[src/rtl/key_conditioner_pkg.sv]
// key_pkg: key count, key indices and default timing for the key conditioner.
// Build option: define KEY_AUTOREPEAT_EN to add held-key auto-repeat.
package key_pkg;

    localparam int NUM_KEYS      = 3;
    localparam int KEY_INTERFACE = 0;
    localparam int KEY_START     = 1;
    localparam int KEY_MODE      = 2;

    localparam int unsigned DEB_CYCLES_DEF    = 1000000;
    localparam int unsigned HOLD_CYCLES_DEF   = 25000000;
    localparam int unsigned REPEAT_CYCLES_DEF = 10000000;

    function automatic int cnt_width(input int unsigned n);
        return (n < 1) ? 1 : $clog2(n + 1);
    endfunction

endpackage

[src/rtl/key_conditioner_if.sv]
// key_if: raw active-low buttons in, debounced level and pulses out.
// master drives the raw keys; slave is the conditioner.
interface key_if;
    import key_pkg::*;

    logic [NUM_KEYS-1:0] key_raw;
    logic [NUM_KEYS-1:0] key_level;
    logic [NUM_KEYS-1:0] key_press;
    logic [NUM_KEYS-1:0] key_release;

    modport master (
        output key_raw,
        input  key_level,
        input  key_press,
        input  key_release
    );

    modport slave (
        input  key_raw,
        output key_level,
        output key_press,
        output key_release
    );

endinterface

[src/rtl/key_conditioner_debounce.sv]
// key_debounce_1ch: synchronizer, debounce counter and press/release pulses.
// Define KEY_AUTOREPEAT_EN to emit repeated presses while a key is held.
module key_debounce_1ch
    import key_pkg::*;
#(
    parameter int unsigned DEB_CYCLES    = DEB_CYCLES_DEF,
    parameter int unsigned HOLD_CYCLES   = HOLD_CYCLES_DEF,
    parameter int unsigned REPEAT_CYCLES = REPEAT_CYCLES_DEF
) (
    input  logic clk,
    input  logic clrn,
    input  logic raw,
    output logic level,
    output logic press,
    output logic rel
);

    localparam int CW = cnt_width(DEB_CYCLES);
    localparam logic [CW-1:0] DEB_MAX = CW'(DEB_CYCLES - 1);

    if (DEB_CYCLES < 1 || HOLD_CYCLES < 1 || REPEAT_CYCLES < 1) begin : g_bad_cfg
        $error("key_debounce_1ch: cycle parameters must be at least 1");
    end

    logic [1:0]    sync_q, sync_d;
    logic [CW-1:0] cnt_q, cnt_d;
    logic          level_q, level_d;
    logic          press_q, press_d;
    logic          rel_q, rel_d;
    logic          diff;
    logic          accept;

`ifdef KEY_AUTOREPEAT_EN
    localparam int unsigned HMAX = (HOLD_CYCLES > REPEAT_CYCLES) ? HOLD_CYCLES : REPEAT_CYCLES;
    localparam int HW = cnt_width(HMAX);
    localparam logic [HW-1:0] HOLD_MAX = HW'(HOLD_CYCLES - 1);
    localparam logic [HW-1:0] REP_MAX  = HW'(REPEAT_CYCLES - 1);

    logic [HW-1:0] hold_q, hold_d;
    logic          rep_q, rep_d;
`endif

    always_comb begin
        sync_d  = {sync_q[0], raw};
        diff    = sync_q[1] ^ level_q;
        accept  = diff && (cnt_q == DEB_MAX);
        cnt_d   = (diff && !accept) ? cnt_q + 1'b1 : '0;
        level_d = accept ? sync_q[1] : level_q;
        press_d = accept && !sync_q[1];
        rel_d   = accept && sync_q[1];
`ifdef KEY_AUTOREPEAT_EN
        // Hold timer runs only while the accepted level is pressed.
        hold_d = '0;
        rep_d  = 1'b0;
        if (!level_q && !accept) begin
            if (hold_q == (rep_q ? REP_MAX : HOLD_MAX)) begin
                press_d = 1'b1;
                rep_d   = 1'b1;
            end else begin
                hold_d = hold_q + 1'b1;
                rep_d  = rep_q;
            end
        end
`endif
    end

    always_ff @(posedge clk or negedge clrn) begin
        if (!clrn) begin
            sync_q  <= 2'b11;
            cnt_q   <= '0;
            level_q <= 1'b1;
            press_q <= 1'b0;
            rel_q   <= 1'b0;
`ifdef KEY_AUTOREPEAT_EN
            hold_q  <= '0;
            rep_q   <= 1'b0;
`endif
        end else begin
            sync_q  <= sync_d;
            cnt_q   <= cnt_d;
            level_q <= level_d;
            press_q <= press_d;
            rel_q   <= rel_d;
`ifdef KEY_AUTOREPEAT_EN
            hold_q  <= hold_d;
            rep_q   <= rep_d;
`endif
        end
    end

    assign level = level_q;
    assign press = press_q;
    assign rel   = rel_q;

endmodule

[src/rtl/key_conditioner.sv]
// key_conditioner: one debounce channel per push button.
// Define KEY_AUTOREPEAT_EN to enable held-key auto-repeat in every channel.
module key_conditioner
    import key_pkg::*;
#(
    parameter int unsigned DEB_CYCLES    = DEB_CYCLES_DEF,
    parameter int unsigned HOLD_CYCLES   = HOLD_CYCLES_DEF,
    parameter int unsigned REPEAT_CYCLES = REPEAT_CYCLES_DEF
) (
    input  logic  clk,
    input  logic  clrn,
    key_if.slave  kif
);

    for (genvar i = 0; i < NUM_KEYS; i++) begin : g_key
        key_debounce_1ch #(
            .DEB_CYCLES    (DEB_CYCLES),
            .HOLD_CYCLES   (HOLD_CYCLES),
            .REPEAT_CYCLES (REPEAT_CYCLES)
        ) u_deb (
            .clk   (clk),
            .clrn  (clrn),
            .raw   (kif.key_raw[i]),
            .level (kif.key_level[i]),
            .press (kif.key_press[i]),
            .rel   (kif.key_release[i])
        );
    end

endmodule

[src/flat_wrapper.sv]
// flat-port wrapper written by rule: the top's interface ports become plain ports
module key_conditioner_flat import key_pkg::*;
#(
    parameter int unsigned DEB_CYCLES    = DEB_CYCLES_DEF,
    parameter int unsigned HOLD_CYCLES   = HOLD_CYCLES_DEF,
    parameter int unsigned REPEAT_CYCLES = REPEAT_CYCLES_DEF
)
  (clk, clrn, kif_key_raw, kif_key_level, kif_key_press, kif_key_release);
  key_if kif_i ();
  input  logic clk;
  input  logic clrn;
  input wire logic [$bits(kif_i.key_raw)-1:0] kif_key_raw;
  output wire logic [$bits(kif_i.key_level)-1:0] kif_key_level;
  output wire logic [$bits(kif_i.key_press)-1:0] kif_key_press;
  output wire logic [$bits(kif_i.key_release)-1:0] kif_key_release;
  assign kif_i.key_raw = kif_key_raw;
  assign kif_key_level = kif_i.key_level;
  assign kif_key_press = kif_i.key_press;
  assign kif_key_release = kif_i.key_release;
  key_conditioner #(.DEB_CYCLES(DEB_CYCLES), .HOLD_CYCLES(HOLD_CYCLES), .REPEAT_CYCLES(REPEAT_CYCLES)) u_core (.clk(clk), .clrn(clrn), .kif(kif_i));
endmodule
[config.mk]
export PLATFORM = ihp-sg13g2
export DESIGN_NAME = key_conditioner_flat
export DESIGN_NICKNAME = d
export VERILOG_FILES = /design/src/rtl/key_conditioner_pkg.sv /design/src/rtl/key_conditioner_if.sv /design/src/rtl/key_conditioner_debounce.sv /design/src/rtl/key_conditioner.sv /design/src/flat_wrapper.sv
export SDC_FILE = /design/constraint.sdc
export NUM_CORES = 1
export LEC_CHECK = 0
export BUFFER_PORTS_ARGS = -buffer_cell sg13g2_buf_2
export CAP_MARGIN = 20
export CORE_MARGIN = 22
export CORE_UTILIZATION = 55
export DETAILED_ROUTE_END_ITERATION = 12
export PLACE_DENSITY = 0.8
export SYNTH_ARGS = -nofsm -noshare
export SYNTH_HDL_FRONTEND = slang
export SYNTH_HIERARCHICAL = 1
export SYNTH_SLANG_ARGS = --single-unit
[constraint.sdc]
create_clock -name clk -period 1.2 [get_ports clk]
set_input_delay 0.24 -clock clk [delete_from_list [all_inputs] [get_ports clk]]
set_output_delay 0.24 -clock clk [all_outputs]
set_load 0.01 [all_outputs]
; Word-level counts from Yosys, hierarchy flattened
; Index checks and enable logic that the tools add are counted.
[totals]
wordCells = 45
output_inout_bits = 9
register_bits = 75
[op_classes]
n_eq_ne = 3
n_addsub = 3
n_mux = 3
n_reduce_logical = 18
bitwise = 3
[op_table]
columns = operator, count
row1 = $add 20x1->20 const B, 3
row2 = $eq 20x20->1 const B, 3
row3 = $mux 20, 3
row4 = $logic_and 1x1->1, 12
row5 = $logic_not 1->1, 6
row6 = $xor 1x1->1, 3

; Longest topological paths before layout
; Gate-level depths: netlist (run 1).
[logic_depth]
depth_word = 5
depth_mapped = 6
depth_no_buf = 4

; Cells and area by module
; Netlist (run 1), hierarchy kept.
[modules_own_cells]
columns = module, area_per_inst_um2, cells_each, n_inst, seq_area_each_um2
row1 = key_debounce_1ch, 2366.0, 126, 3, 1224.7

; Worst setup path after synthesis (run 1)
; Ideal clock, no wire load.
[synth_timing]
kind = register -> register
startpoint = reg u_core.g_key[0].u_deb.cnt_q[0]
endpoint = reg u_core.g_key[0].u_deb.cnt_q[17]
slack_ns = 0.080
path_buffers = 2
synth_period_minus_slack_ns = 1.120
arrival_ns = 0.982
path_stages_with_launch = 7
cell_sequence = dfrbpq_1 and4_1 buf_8 nand4_1 buf_4 or4_1 a221oi_1
[synth_between]
elab_chain_cells = 5
elab_cells_between_ends = 6
[synth_rtl]
columns = element, line
row1 = from (decl), key_conditioner_debounce.sv:26  ; logic [CW-1:0] cnt_q, cnt_d;
row2 = from (signal assigned), key_conditioner_debounce.sv:80  ; cnt_q <= cnt_d;
row3 = branches (longest 4 deep; another with $add 20x1->20), -
row4 = $mux 20 *, key_conditioner_debounce.sv:47  ; cnt_d = (diff && !accept) ? cnt_q + 1'b1 : '0;
row5 = via u_core.g_key[0].u_deb.cnt_d[17], key_conditioner_debounce.sv:26
; Mark *: on every way through the listed nets, which the timed path passes.
; A chain may end at the register's enable or synchronous reset.

; Final worst setup path (run 1)
[layout_timing]
startpoint = reg u_core.g_key[2].u_deb.cnt_q[6]
endpoint = reg u_core.g_key[2].u_deb.cnt_q[18]
[layout_between]
elab_chain_cells = 5
elab_cells_between_ends = 6
[layout_rtl]
columns = element, line
row1 = from (decl), key_conditioner_debounce.sv:26
row2 = from (signal assigned), key_conditioner_debounce.sv:80
row3 = branches (longest 4 deep; another with $add 20x1->20), -
row4 = $mux 20 *, key_conditioner_debounce.sv:47
row5 = via u_core.g_key[2].u_deb.cnt_d[18], key_conditioner_debounce.sv:26
; Marks and branches as above.

==> impl_metrics.json, run 1 <==
{
  "drc": 0,
  "routed_wl_um": 11850,
  "drv_fanout": 1,
  "drt_iter0_drc": 281,
  "cts-root-buf": "buf_4",
  "diodes": 0,
  "r2r_slack_ns": 0.006,
  "finalMaxSlewViolations": 0,
  "cts_tree": "done",
  "final_net_count": 483,
  "num_vias": 3298,
  "syn_inst": 378,
  "clk_latency_ns": 0.33,
  "row_count": 29,
  "ys_types": 28,
  "synth-seq-cells": 75,
  "fin_ws_ns": 0.006265,
  "grt_use_total_pct": 6.703,
  "yosys_warnings": 7,
  "violations": "fanout limit",
  "maxCapViolations": 0,
  "fmax_ghz": 0.8377,
  "first_global_vias": 3197,
  "cp_data_arrival_time_ns": 1.39,
  "power-per-cell-area_nw_per_um2": 637.4,
  "vdd_drop_max_uv": 7385,
  "core_um2": 12420,
  "clkTransAtPathRegs_ns": 0.03,
  "cp_data_required_time_ns": 1.39,
  "area_delta_synth_final_pct": 14.78,
  "final.setup_skew_ns": 0.01162,
  "timing.final.hold_violations": 0,
  "firstDrtPassIters": 4,
  "dr_wl_metal4_um": 624,
  "seq_power_share_pct": 66.0,
  "start_util_pct": 57.16,
  "swShare_pct": 13.88,
  "drive_gt1_share_pct": 17.88,
  "htreeDepth": 4,
  "io-pin-count": 14,
  "wl_per_cell_um": 24.64,
  "power_leakage_nw": 311.3,
  "internal-power_mw": 4.471,
  "yosysSeqAreaShare_pct": 51.76,
  "tightest_slew_ns": 0.3424,
  "final_antenna_net_count": 0,
  "place_ws_ns": -0.04068,
  "antenna_found_initial": 0,
  "rsz0062_at_grt": "true",
  "worstSetupPathType": "flop to flop",
  "p_total_mw": 5.193,
  "relSlewSlack_pct": 86.34,
  "hold_path.class": "primary input to asynchronous set/reset pin",
  "holdWs_ns": 0.1549,
  "cts_buffers": 17,
  "crit_fanout": 8,
  "clockBufferDepth": 2,
  "p_switching_mw": 0.7209,
  "chipHeight_um": 157.6,
  "syn_avg_cell_area_um2": 18.78,
  "taps": 0,
  "die_area_um2": 24840,
  "final-setup-viol-count": 0,
  "routedLengthmetal2_um": 6456,
  "grt_remaining_overflow": 0,
  "clkPwrFrac_pct": 31.8,
  "numClockSinks": 75,
  "place.gp.congestion": 0.4702,
  "metal3_length_um": 4771,
  "status": "finished, violations left",
  "grt_pass1_wl_um": 18960,
  "finalSetupTns_ns": 0,
  "post-dp-hpwl_um": 8471,
  "critical_path.endpoint_type": "flop",
  "syn_area_um2": 7098,
  "avgViaCountPerCell": 6.857,
  "p_comb_share_pct": 2.2,
  "finalCritPeriodShare_pct": 99.48,
  "grt_max_degree": 17,
  "port_buffers": 13,
  "cp-start-kind": "flop",
  "synthesis.nets": 383,
  "timing.final.crit_period_ns": 1.194,
  "die_x_um": 157.6
}
flip-flops by register name, indices dropped and copies added (netlist names):
name / flops
u_core/g_key.u_deb/rel: 3
u_core/g_key.u_deb/level: 3
u_core/g_key.u_deb/sync_q: 6
u_core/g_key.u_deb/press: 3
u_core/g_key.u_deb/cnt_q: 60
cell families (layout without fill, tap and decap cells):
| logic type | after synthesis | in the layout | share of synthesized area [%] |
|---|---|---|---|
| and+or+nand+nor | 174 | 174 | 26.69 |
| muxes | 3 | 3 | 0.7669 |
| buffers and inverters | 42 | 145 | 5.291 |
| AOI/OAI and AO/OA | 48 | 48 | 8.129 |
| DFF | 75 | 75 | 51.76 |
| xor gates and xnor gates | 36 | 36 | 7.362 |
synth_stat cells:
cell,count,area share [%]
a21o_1,3,0.54
a221oi_1,24,4.9
and2_1,12,1.5
and3_1,12,2.1
and4_1,12,2.5
buf_1,3,0.31
buf_2,9,1.2
buf_4,6,1.2
buf_8,3,1.0
dfrbpq_1,75,52
inv_1,21,1.6
mux2_1,3,0.77
nand2_1,18,1.8
nand2_2,3,0.46
nand2b_1,3,0.38
nand3_1,18,2.3
nand3b_1,3,0.54
nand4_1,21,3.2
nor2_1,9,0.92
nor2_2,3,0.46
nor3_1,30,3.8
nor4_2,6,1.8
o21ai_1,21,2.7
or3_1,6,1.1
or3_2,6,1.2
or4_1,12,2.5
xnor2_1,15,3.1
xor2_1,21,4.3
worst max-delay path, stage by stage (launching register included):
cell	delay (ns)
dfrbpq_1	0.20
and4_1	0.19
nand4_1	0.17
buf_2	0.16
or4_1	0.20
a221oi_1	0.13
cells in the final DEF (no fill, tap or decap), types with 12 or more instances in the layout:
| cell type | synthesis | final |
|---|---|---|
| xor2_1 | 21 | 21 |
| nand4_1 | 21 | 21 |
| nor3_1 | 30 | 29 |
| xnor2_1 | 15 | 15 |
| and2_1 | 12 | 12 |
| inv_1 | 21 | 26 |
| nand3_1 | 18 | 18 |
| a221oi_1 | 24 | 24 |
| and3_1 | 12 | 12 |
| o21ai_1 | 21 | 21 |
| buf_8 | 3 | 17 |
| dfrbpq_1 | 75 | 65 |
| nand2_1 | 18 | 18 |
| or4_1 | 12 | 12 |
| buf_1 | 3 | 62 |
| buf_2 | 9 | 34 |
per-layer routing:
layer	up-vias	share of wire [%]	track usage, %
Metal4	0	5.3	0.4331
Metal1	1659	-	-
Metal2	1506	54	17.76
Metal3	133	40	9.670
Metal5	-	0	0
stage by stage:
stage                     cells  util, %  instance area [um^2]
after floorplan             378        -                  7098
after global placement      444    60.64                  7530
after detailed placement    444    60.64                  7530
after CTS                   468    64.29                  7983
after global routing        481    65.60                  8147
final                       481    65.60                  8147
layout make-up:
cell class	instances	area [um^2]
clock inverters	5	27.22
multi-input cells	261	3061
fillers	593	4271
clock buffers	17	391.9
flip-flops and latches	75	3692
repair buffers	102	860.0
inverters	21	114.3
timing repair:
| item | CTS | global route |
|---|---|---|
| endpoints found under the setup margin | 6 | 34 |
| gates cloned | 0 | 0 |
| pin swaps | 3 | 23 |
| endpoints found under the hold margin | 0 | 3 |
| hold buffers | 0 | 3 |
| setup buffers | 2 | 10 |
| resized for setup | 2 | 20 |
path summary, 6_finish.rpt:
check                                                  endpoint                             from  depth (start not counted)
worst max-delay path            u_core/g_key[2].u_deb/cnt_q[18]   u_core/g_key[2].u_deb/cnt_q[6]                          5
worst min-delay path             u_core/g_key[2].u_deb/cnt_q[8]                             clrn                          1
worst max register to register  u_core/g_key[2].u_deb/cnt_q[18]   u_core/g_key[2].u_deb/cnt_q[6]                          5
worst min register to register  u_core/g_key[1].u_deb/sync_q[1]  u_core/g_key[1].u_deb/sync_q[0]                          0
max in group asynchronous       u_core/g_key[0].u_deb/cnt_q[10]                             clrn                          3
min in group clk                u_core/g_key[1].u_deb/sync_q[1]  u_core/g_key[1].u_deb/sync_q[0]                          0
power by group through the flow:
stage	clock network [mW]	registers (mW)	logic, mW
3_5_place_dp	0	3.46	0.110
3_3_place_gp	0	3.45	0.106
6_report	1.65	3.43	0.116
2_1_floorplan	0	3.46	0.0382
5_1_grt	1.78	3.42	0.130
4_1_cts	1.69	3.42	0.111
No activity file was read; power rests on OpenSTA's default activity.
==> run 2, diff against run 1 <==
PLACE_DENSITY = 0.72   (was 0.8)
==> impl_metrics.json, run 2 (synthesized netlist as in run 1, its figures left out) <==
{
  "firstDrtPassIters": 4,
  "cts_buffers": 17,
  "maxCapViolations": 0,
  "diodes": 0,
  "vdd_drop_max_uv": 10370,
  "final_antenna_net_count": 0,
  "area_delta_synth_final_pct": 14.90,
  "top_usage_layer": "Metal2",
  "largest_reg_flops": 60,
  "numClockSinks": 75,
  "htreeDepth": 4,
  "hp-start": "kif_key_raw[1]",
  "metal2_usage_pct": 17.51,
  "hold_path_end": "u_core/g_key[1].u_deb/sync_q[0]",
  "r2r_slack_ns": 0.06,
  "cp_data_arrival_time_ns": 1.35,
  "status": "finished, violations left",
  "p_switching_mw": 0.7467,
  "final.setup_skew_ns": 0.004115,
  "gr-usage-metal3_pct": 9.914,
  "holdPathStages": 2,
  "cp_data_required_time_ns": 1.42,
  "first_global_vias": 3156,
  "grt_pass1_wl_um": 18880,
  "final_common_cell": "dfrbpq_1",
  "rsz0062_at_grt": "true",
  "port_buffers": 13,
  "die_area_um2": 24840,
  "cts_tree": "done",
  "power-per-cell-area_nw_per_um2": 639.6,
  "row_count": 29,
  "design_area_um2": 8156,
  "taps": 0,
  "final_cells": 483,
  "n_fill_cell": 578,
  "clkTransAtPathRegs_ns": 0.03,
  "drive_gt1_share_pct": 15.73,
  "wl_per_cell_um": 23.79,
  "die_x_um": 157.6,
  "hold_path.class": "primary input to flop",
  "worstSetupPathType": "flop to flop",
  "violations": "fanout limit",
  "num_vias": 3198,
  "relSlewSlack_pct": 88.89,
  "placed_area_um2": 7604,
  "timing.final.crit_period_ns": 1.137,
  "drt_iter0_drc": 184,
  "tightest_slew_ns": 0.2786,
  "grt_remaining_overflow": 0,
  "power_leakage_nw": 313.2,
  "final_cell_mix": "71 x dfrbpq_1, 68 x buf_1, 30 x nor3_1",
  "regToRegStartpoint": "u_core/g_key[0].u_deb/cnt_q[8]",
  "drv_fanout": 1,
  "cts-root-buf": "buf_4",
  "internal-power_mw": 4.470,
  "io-pin-count": 14,
  "grt_use_total_pct": 6.629,
  "clockBufferDepth": 2,
  "chipHeight_um": 157.6,
  "fmax_ghz": 0.8798,
  "reg_top3": "u_core/g_key.u_deb/cnt_q: 60 flops, u_core/g_key.u_deb/sync_q: 6 flops",
  "antenna_found_initial": 0,
  "r2r_cells": 5,
  "place.gp.congestion": 0.4757,
  "clkPwrFrac_pct": 32.1,
  "grt_max_degree": 17,
  "regMostFlops": "u_core/g_key.u_deb/cnt_q",
  "grt_use_metal4_pct": 0.01883,
  "swShare_pct": 14.31,
  "timing.final.hold_violations": 0,
  "cp-start-kind": "flop",
  "p_comb_share_pct": 2.3,
  "routed_wl_um": 11490,
  "finalCritPeriodShare_pct": 94.72,
  "start_util_pct": 57.16,
  "dp.cells": 449,
  "clk_latency_ns": 0.33,
  "reg2reg_to": "u_core/g_key[0].u_deb/level",
  "crit_fanout": 5,
  "final_net_count": 485,
  "final-setup-viol-count": 0,
  "core_um2": 12420,
  "drc": 0,
  "finalMaxSlewViolations": 0,
  "seq_power_share_pct": 65.6,
  "post-dp-hpwl_um": 8394,
  "avgViaCountPerCell": 6.621,
  "critical_path.endpoint_type": "flop"
}
run 2: cell types whose count changed in the layout (fill, tap and decap cells not counted):
cell	before	now
buf_1	62	68
buf_2	34	26
buf_4	3	8
dfrbpq_1	65	71
dfrbpq_2	10	4
dlygate4sd3_1	3	2
nor3_1	29	30
nor3_2	1	0
run 2: worst max-delay path, cell delays in order (launching register included):
cell	delay [ns]
dfrbpq_1	0.18
buf_1	0.12
or4_1	0.23
nor4_2	0.18
buf_2	0.15
mux2_1	0.16
run 2: per-layer routing:
layer | vias to the layer above | wire [um]
Metal5 | - | 0
Metal4 | 0 | 407
Metal3 | 90 | 4700
Metal2 | 1437 | 6381
Metal1 | 1671 | -
run 2: final cells by class:
type                       instances  area, um^2  area share (%)
clock buffer                      17       391.9           4.805
multi-input combinational        261        3054           37.44
sequential                        75        3681           45.14
timing repair buffer             104       887.2           10.88
inverter                          21       114.3           1.402
clock inverter                     5       27.22          0.3337
run 2: how the worst max path moves through the flow:
stage                                                from                         endpoint
after global routing       u_core/g_key[1].u_deb/cnt_q[6]  u_core/g_key[1].u_deb/cnt_q[18]
after detailed placement   u_core/g_key[0].u_deb/cnt_q[2]  u_core/g_key[0].u_deb/cnt_q[11]
after floorplan            u_core/g_key[0].u_deb/cnt_q[0]  u_core/g_key[0].u_deb/cnt_q[17]
final                      u_core/g_key[0].u_deb/cnt_q[8]      u_core/g_key[0].u_deb/level
after global placement    u_core/g_key[0].u_deb/cnt_q[17]  u_core/g_key[0].u_deb/cnt_q[11]
after CTS                  u_core/g_key[1].u_deb/cnt_q[2]  u_core/g_key[1].u_deb/cnt_q[17]
run 2: through the flow:
step | worst slack [ns] | setup TNS (ns) | total power, mW | utilization, % | hold slack, ns
floorplan | 0.07991 | 0 | 3.498 | - | 0.1836
global placement | 0.01531 | 0 | 3.565 | 61.24 | 0.1858
detailed placement | 0.003680 | 0 | 3.571 | 61.24 | 0.1842
CTS | 0.005701 | 0 | 5.253 | 64.87 | 0.001440
global route | -0.02450 | -0.03581 | 5.368 | 65.68 | 0.006498
finish | 0.06335 | 0 | 5.217 | 65.68 | 0.03136
run 2: what timing repair did:
item	in CTS	in global routing
endpoints found under the setup margin	10	19
resized for setup	0	10
pin swaps	1	16
hold endpoints to repair	1	1
setup buffers	2	9
hold buffers	1	1
run 2: power groups by stage:
stage                     clock network [mW]  logic [mW]  registers (mW)
after floorplan                            0      0.0382            3.46
after global placement                     0       0.111            3.45
after detailed placement                   0       0.116            3.45
after CTS                               1.71       0.119            3.42
after global routing                    1.82       0.131            3.42
final                                   1.68       0.119            3.42
==> run 3, diff against run 2 <==
clock period = 1.4 ns   (was 1.2 ns; I/O delays follow)
==> impl_metrics.json, run 3 (synthesized netlist as in run 1, its figures left out) <==
{
  "reg_top3": "u_core/g_key.u_deb/cnt_q: 60 flops, u_core/g_key.u_deb/sync_q: 6 flops",
  "final_cells": 434,
  "fmax_ghz": 0.7674,
  "violations": "fanout limit",
  "regMostFlops": "u_core/g_key.u_deb/cnt_q",
  "final.setup_skew_ns": 0.004972,
  "hold_path_end": "u_core/g_key[2].u_deb/sync_q[0]",
  "place.gp.congestion": 0.4774,
  "fin_ws_ns": 0.09697,
  "timing.final.hold_violations": 0,
  "cts_buffers": 17,
  "cp_top_family": "simple AND/OR/NAND/NOR gates",
  "largest_reg_flops": 60,
  "area_delta_synth_final_pct": 8.333,
  "chipHeight_um": 157.6,
  "start_util_pct": 57.16,
  "cp-start-kind": "flop",
  "critical_path.endpoint_type": "flop",
  "power_leakage_nw": 328.7,
  "crit_fanout": 7,
  "holdPathStages": 2,
  "io-pin-count": 14,
  "avgViaCountPerCell": 7.018,
  "cts_tree": "done",
  "post-dp-hpwl_um": 7597,
  "worst-path-buf-inv": 1,
  "clkTransAtPathRegs_ns": 0.03,
  "rsz0062_at_grt": "false",
  "drc": 0,
  "tightest_slew_ns": 0.3994,
  "maxCapViolations": 0,
  "grt_remaining_overflow": 0,
  "place_ws_ns": 0.1055,
  "vdd_drop_max_uv": 6197,
  "cp_data_arrival_time_ns": 1.49,
  "r2r_cells": 5,
  "numClockSinks": 75,
  "cts-root-buf": "buf_4",
  "r2r_slack_ns": 0.1,
  "finalMaxSlewViolations": 0,
  "firstDrtPassIters": 4,
  "final_cell_mix": "75 x dfrbpq_1, 37 x buf_1, 30 x nor3_1",
  "drive_gt1_share_pct": 12.44,
  "row_count": 29,
  "antenna_found_initial": 0,
  "finalSetupTns_ns": 0,
  "critical_path.max_stage_delay_ns": 0.26,
  "diodes": 0,
  "clk_latency_ns": 0.33,
  "wl_per_cell_um": 24.67,
  "path_cells": "and4_2, buf_1, and4_1, nand4_1, a221oi_1",
  "routed_wl_um": 10710,
  "htreeDepth": 4,
  "timing.final.crit_period_ns": 1.303,
  "grt_max_degree": 17,
  "relSlewSlack_pct": 84.07,
  "first_global_vias": 3092,
  "taps": 0,
  "die_x_um": 157.6,
  "clockBufferDepth": 2,
  "core_um2": 12420,
  "num_vias": 3046,
  "drt_iter0_drc": 176,
  "n_fill_cell": 640,
  "hold_path.class": "primary input to flop",
  "worstSetupPathType": "flop to flop",
  "final-setup-viol-count": 0,
  "power-per-cell-area_nw_per_um2": 578.5,
  "crit_slowest_cell": "and4_2",
  "grt_use_total_pct": 6.327,
  "hp-start": "kif_key_raw[2]",
  "finalCritPeriodShare_pct": 93.07,
  "grt_pass1_wl_um": 18170,
  "die_area_um2": 24840,
  "regToRegStartpoint": "u_core/g_key[0].u_deb/cnt_q[0]",
  "port_buffers": 13,
  "status": "finished, violations left",
  "cts.hold.buffers_added": 0,
  "cp_data_required_time_ns": 1.59,
  "dp.cells": 412,
  "final_net_count": 436,
  "reg2reg_to": "u_core/g_key[0].u_deb/cnt_q[16]",
  "final_common_cell": "dfrbpq_1",
  "drv_fanout": 1,
  "final_antenna_net_count": 0
}
## run 3: changes by cell type in the layout (fill, tap and decap cells not counted)
| cell | before | now |
|---|---|---|
| and4_2 | 3 | 1 |
| buf_2 | 26 | 18 |
| dfrbpq_1 | 71 | 75 |
| buf_4 | 8 | 1 |
| buf_1 | 68 | 37 |
| dlygate4sd3_1 | 2 | 0 |
| and4_1 | 9 | 11 |
| dfrbpq_2 | 4 | 0 |
| buf_8 | 17 | 16 |
## run 3: worst max path at each step
stage | from | slack [ns] | depth (start not counted) | endpoint
after floorplan | u_core/g_key[0].u_deb/cnt_q[0] | 0.28 | 6 | u_core/g_key[0].u_deb/cnt_q[17]
after global placement | u_core/g_key[0].u_deb/cnt_q[0] | 0.15 | 5 | u_core/g_key[0].u_deb/cnt_q[16]
after detailed placement | u_core/g_key[0].u_deb/cnt_q[0] | 0.11 | 5 | u_core/g_key[0].u_deb/cnt_q[16]
after CTS | u_core/g_key[0].u_deb/cnt_q[0] | 0.08 | 5 | u_core/g_key[0].u_deb/cnt_q[16]
after global routing | u_core/g_key[0].u_deb/cnt_q[0] | 0.002 | 5 | u_core/g_key[0].u_deb/cnt_q[16]
final | u_core/g_key[0].u_deb/cnt_q[0] | 0.1 | 5 | u_core/g_key[0].u_deb/cnt_q[16]
## run 3: timing repair
| item | 4_1_cts | 5_1_grt |
|---|---|---|
| setup endpoints to repair | 0 | 7 |
| resized for setup | 0 | 1 |
| setup buffers | 0 | 0 |
## run 3: where the power goes
part           internal, mW  switching, mW
Clock                 0.870          0.559
Combinational        0.0259         0.0530
Sequential             2.92         0.0174
## run 3: per-stage QoR
stage / hold slack (ns) / util (%) / power [mW] / cell area (um^2)
floorplan: 0.1836 / - / 2.999 / 7098
finish: 0.05474 / 61.92 / 4.449 / 7689
global placement: 0.1848 / 58.53 / 3.045 / 7268
CTS: 0.03570 / 61.91 / 4.483 / 7688
detailed placement: 0.1862 / 58.53 / 3.048 / 7268
global route: 0.01962 / 61.92 / 4.572 / 7689
## run 3: layer usage
metal	up-vias	share of wire [%]	track usage [%]	wire length [um]
Metal2	1429	56	16.55	5954
Metal1	1566	-	-	-
Metal5	-	0.17	0	18
Metal4	3	1.5	0	156
Metal3	48	43	9.598	4576
## run 3: area by class of cell
| type | count | area, um^2 | share of cell area [%] |
|---|---|---|---|
| Multi-Input combinational cell | 261 | 3050 | 39.66 |
| Clock inverter | 5 | 27.22 | 0.3539 |
| Clock buffer | 17 | 391.9 | 5.097 |
| Inverter | 21 | 114.3 | 1.487 |
| Timing Repair Buffer | 55 | 431.8 | 5.616 |
| Sequential cell | 75 | 3674 | 47.78 |
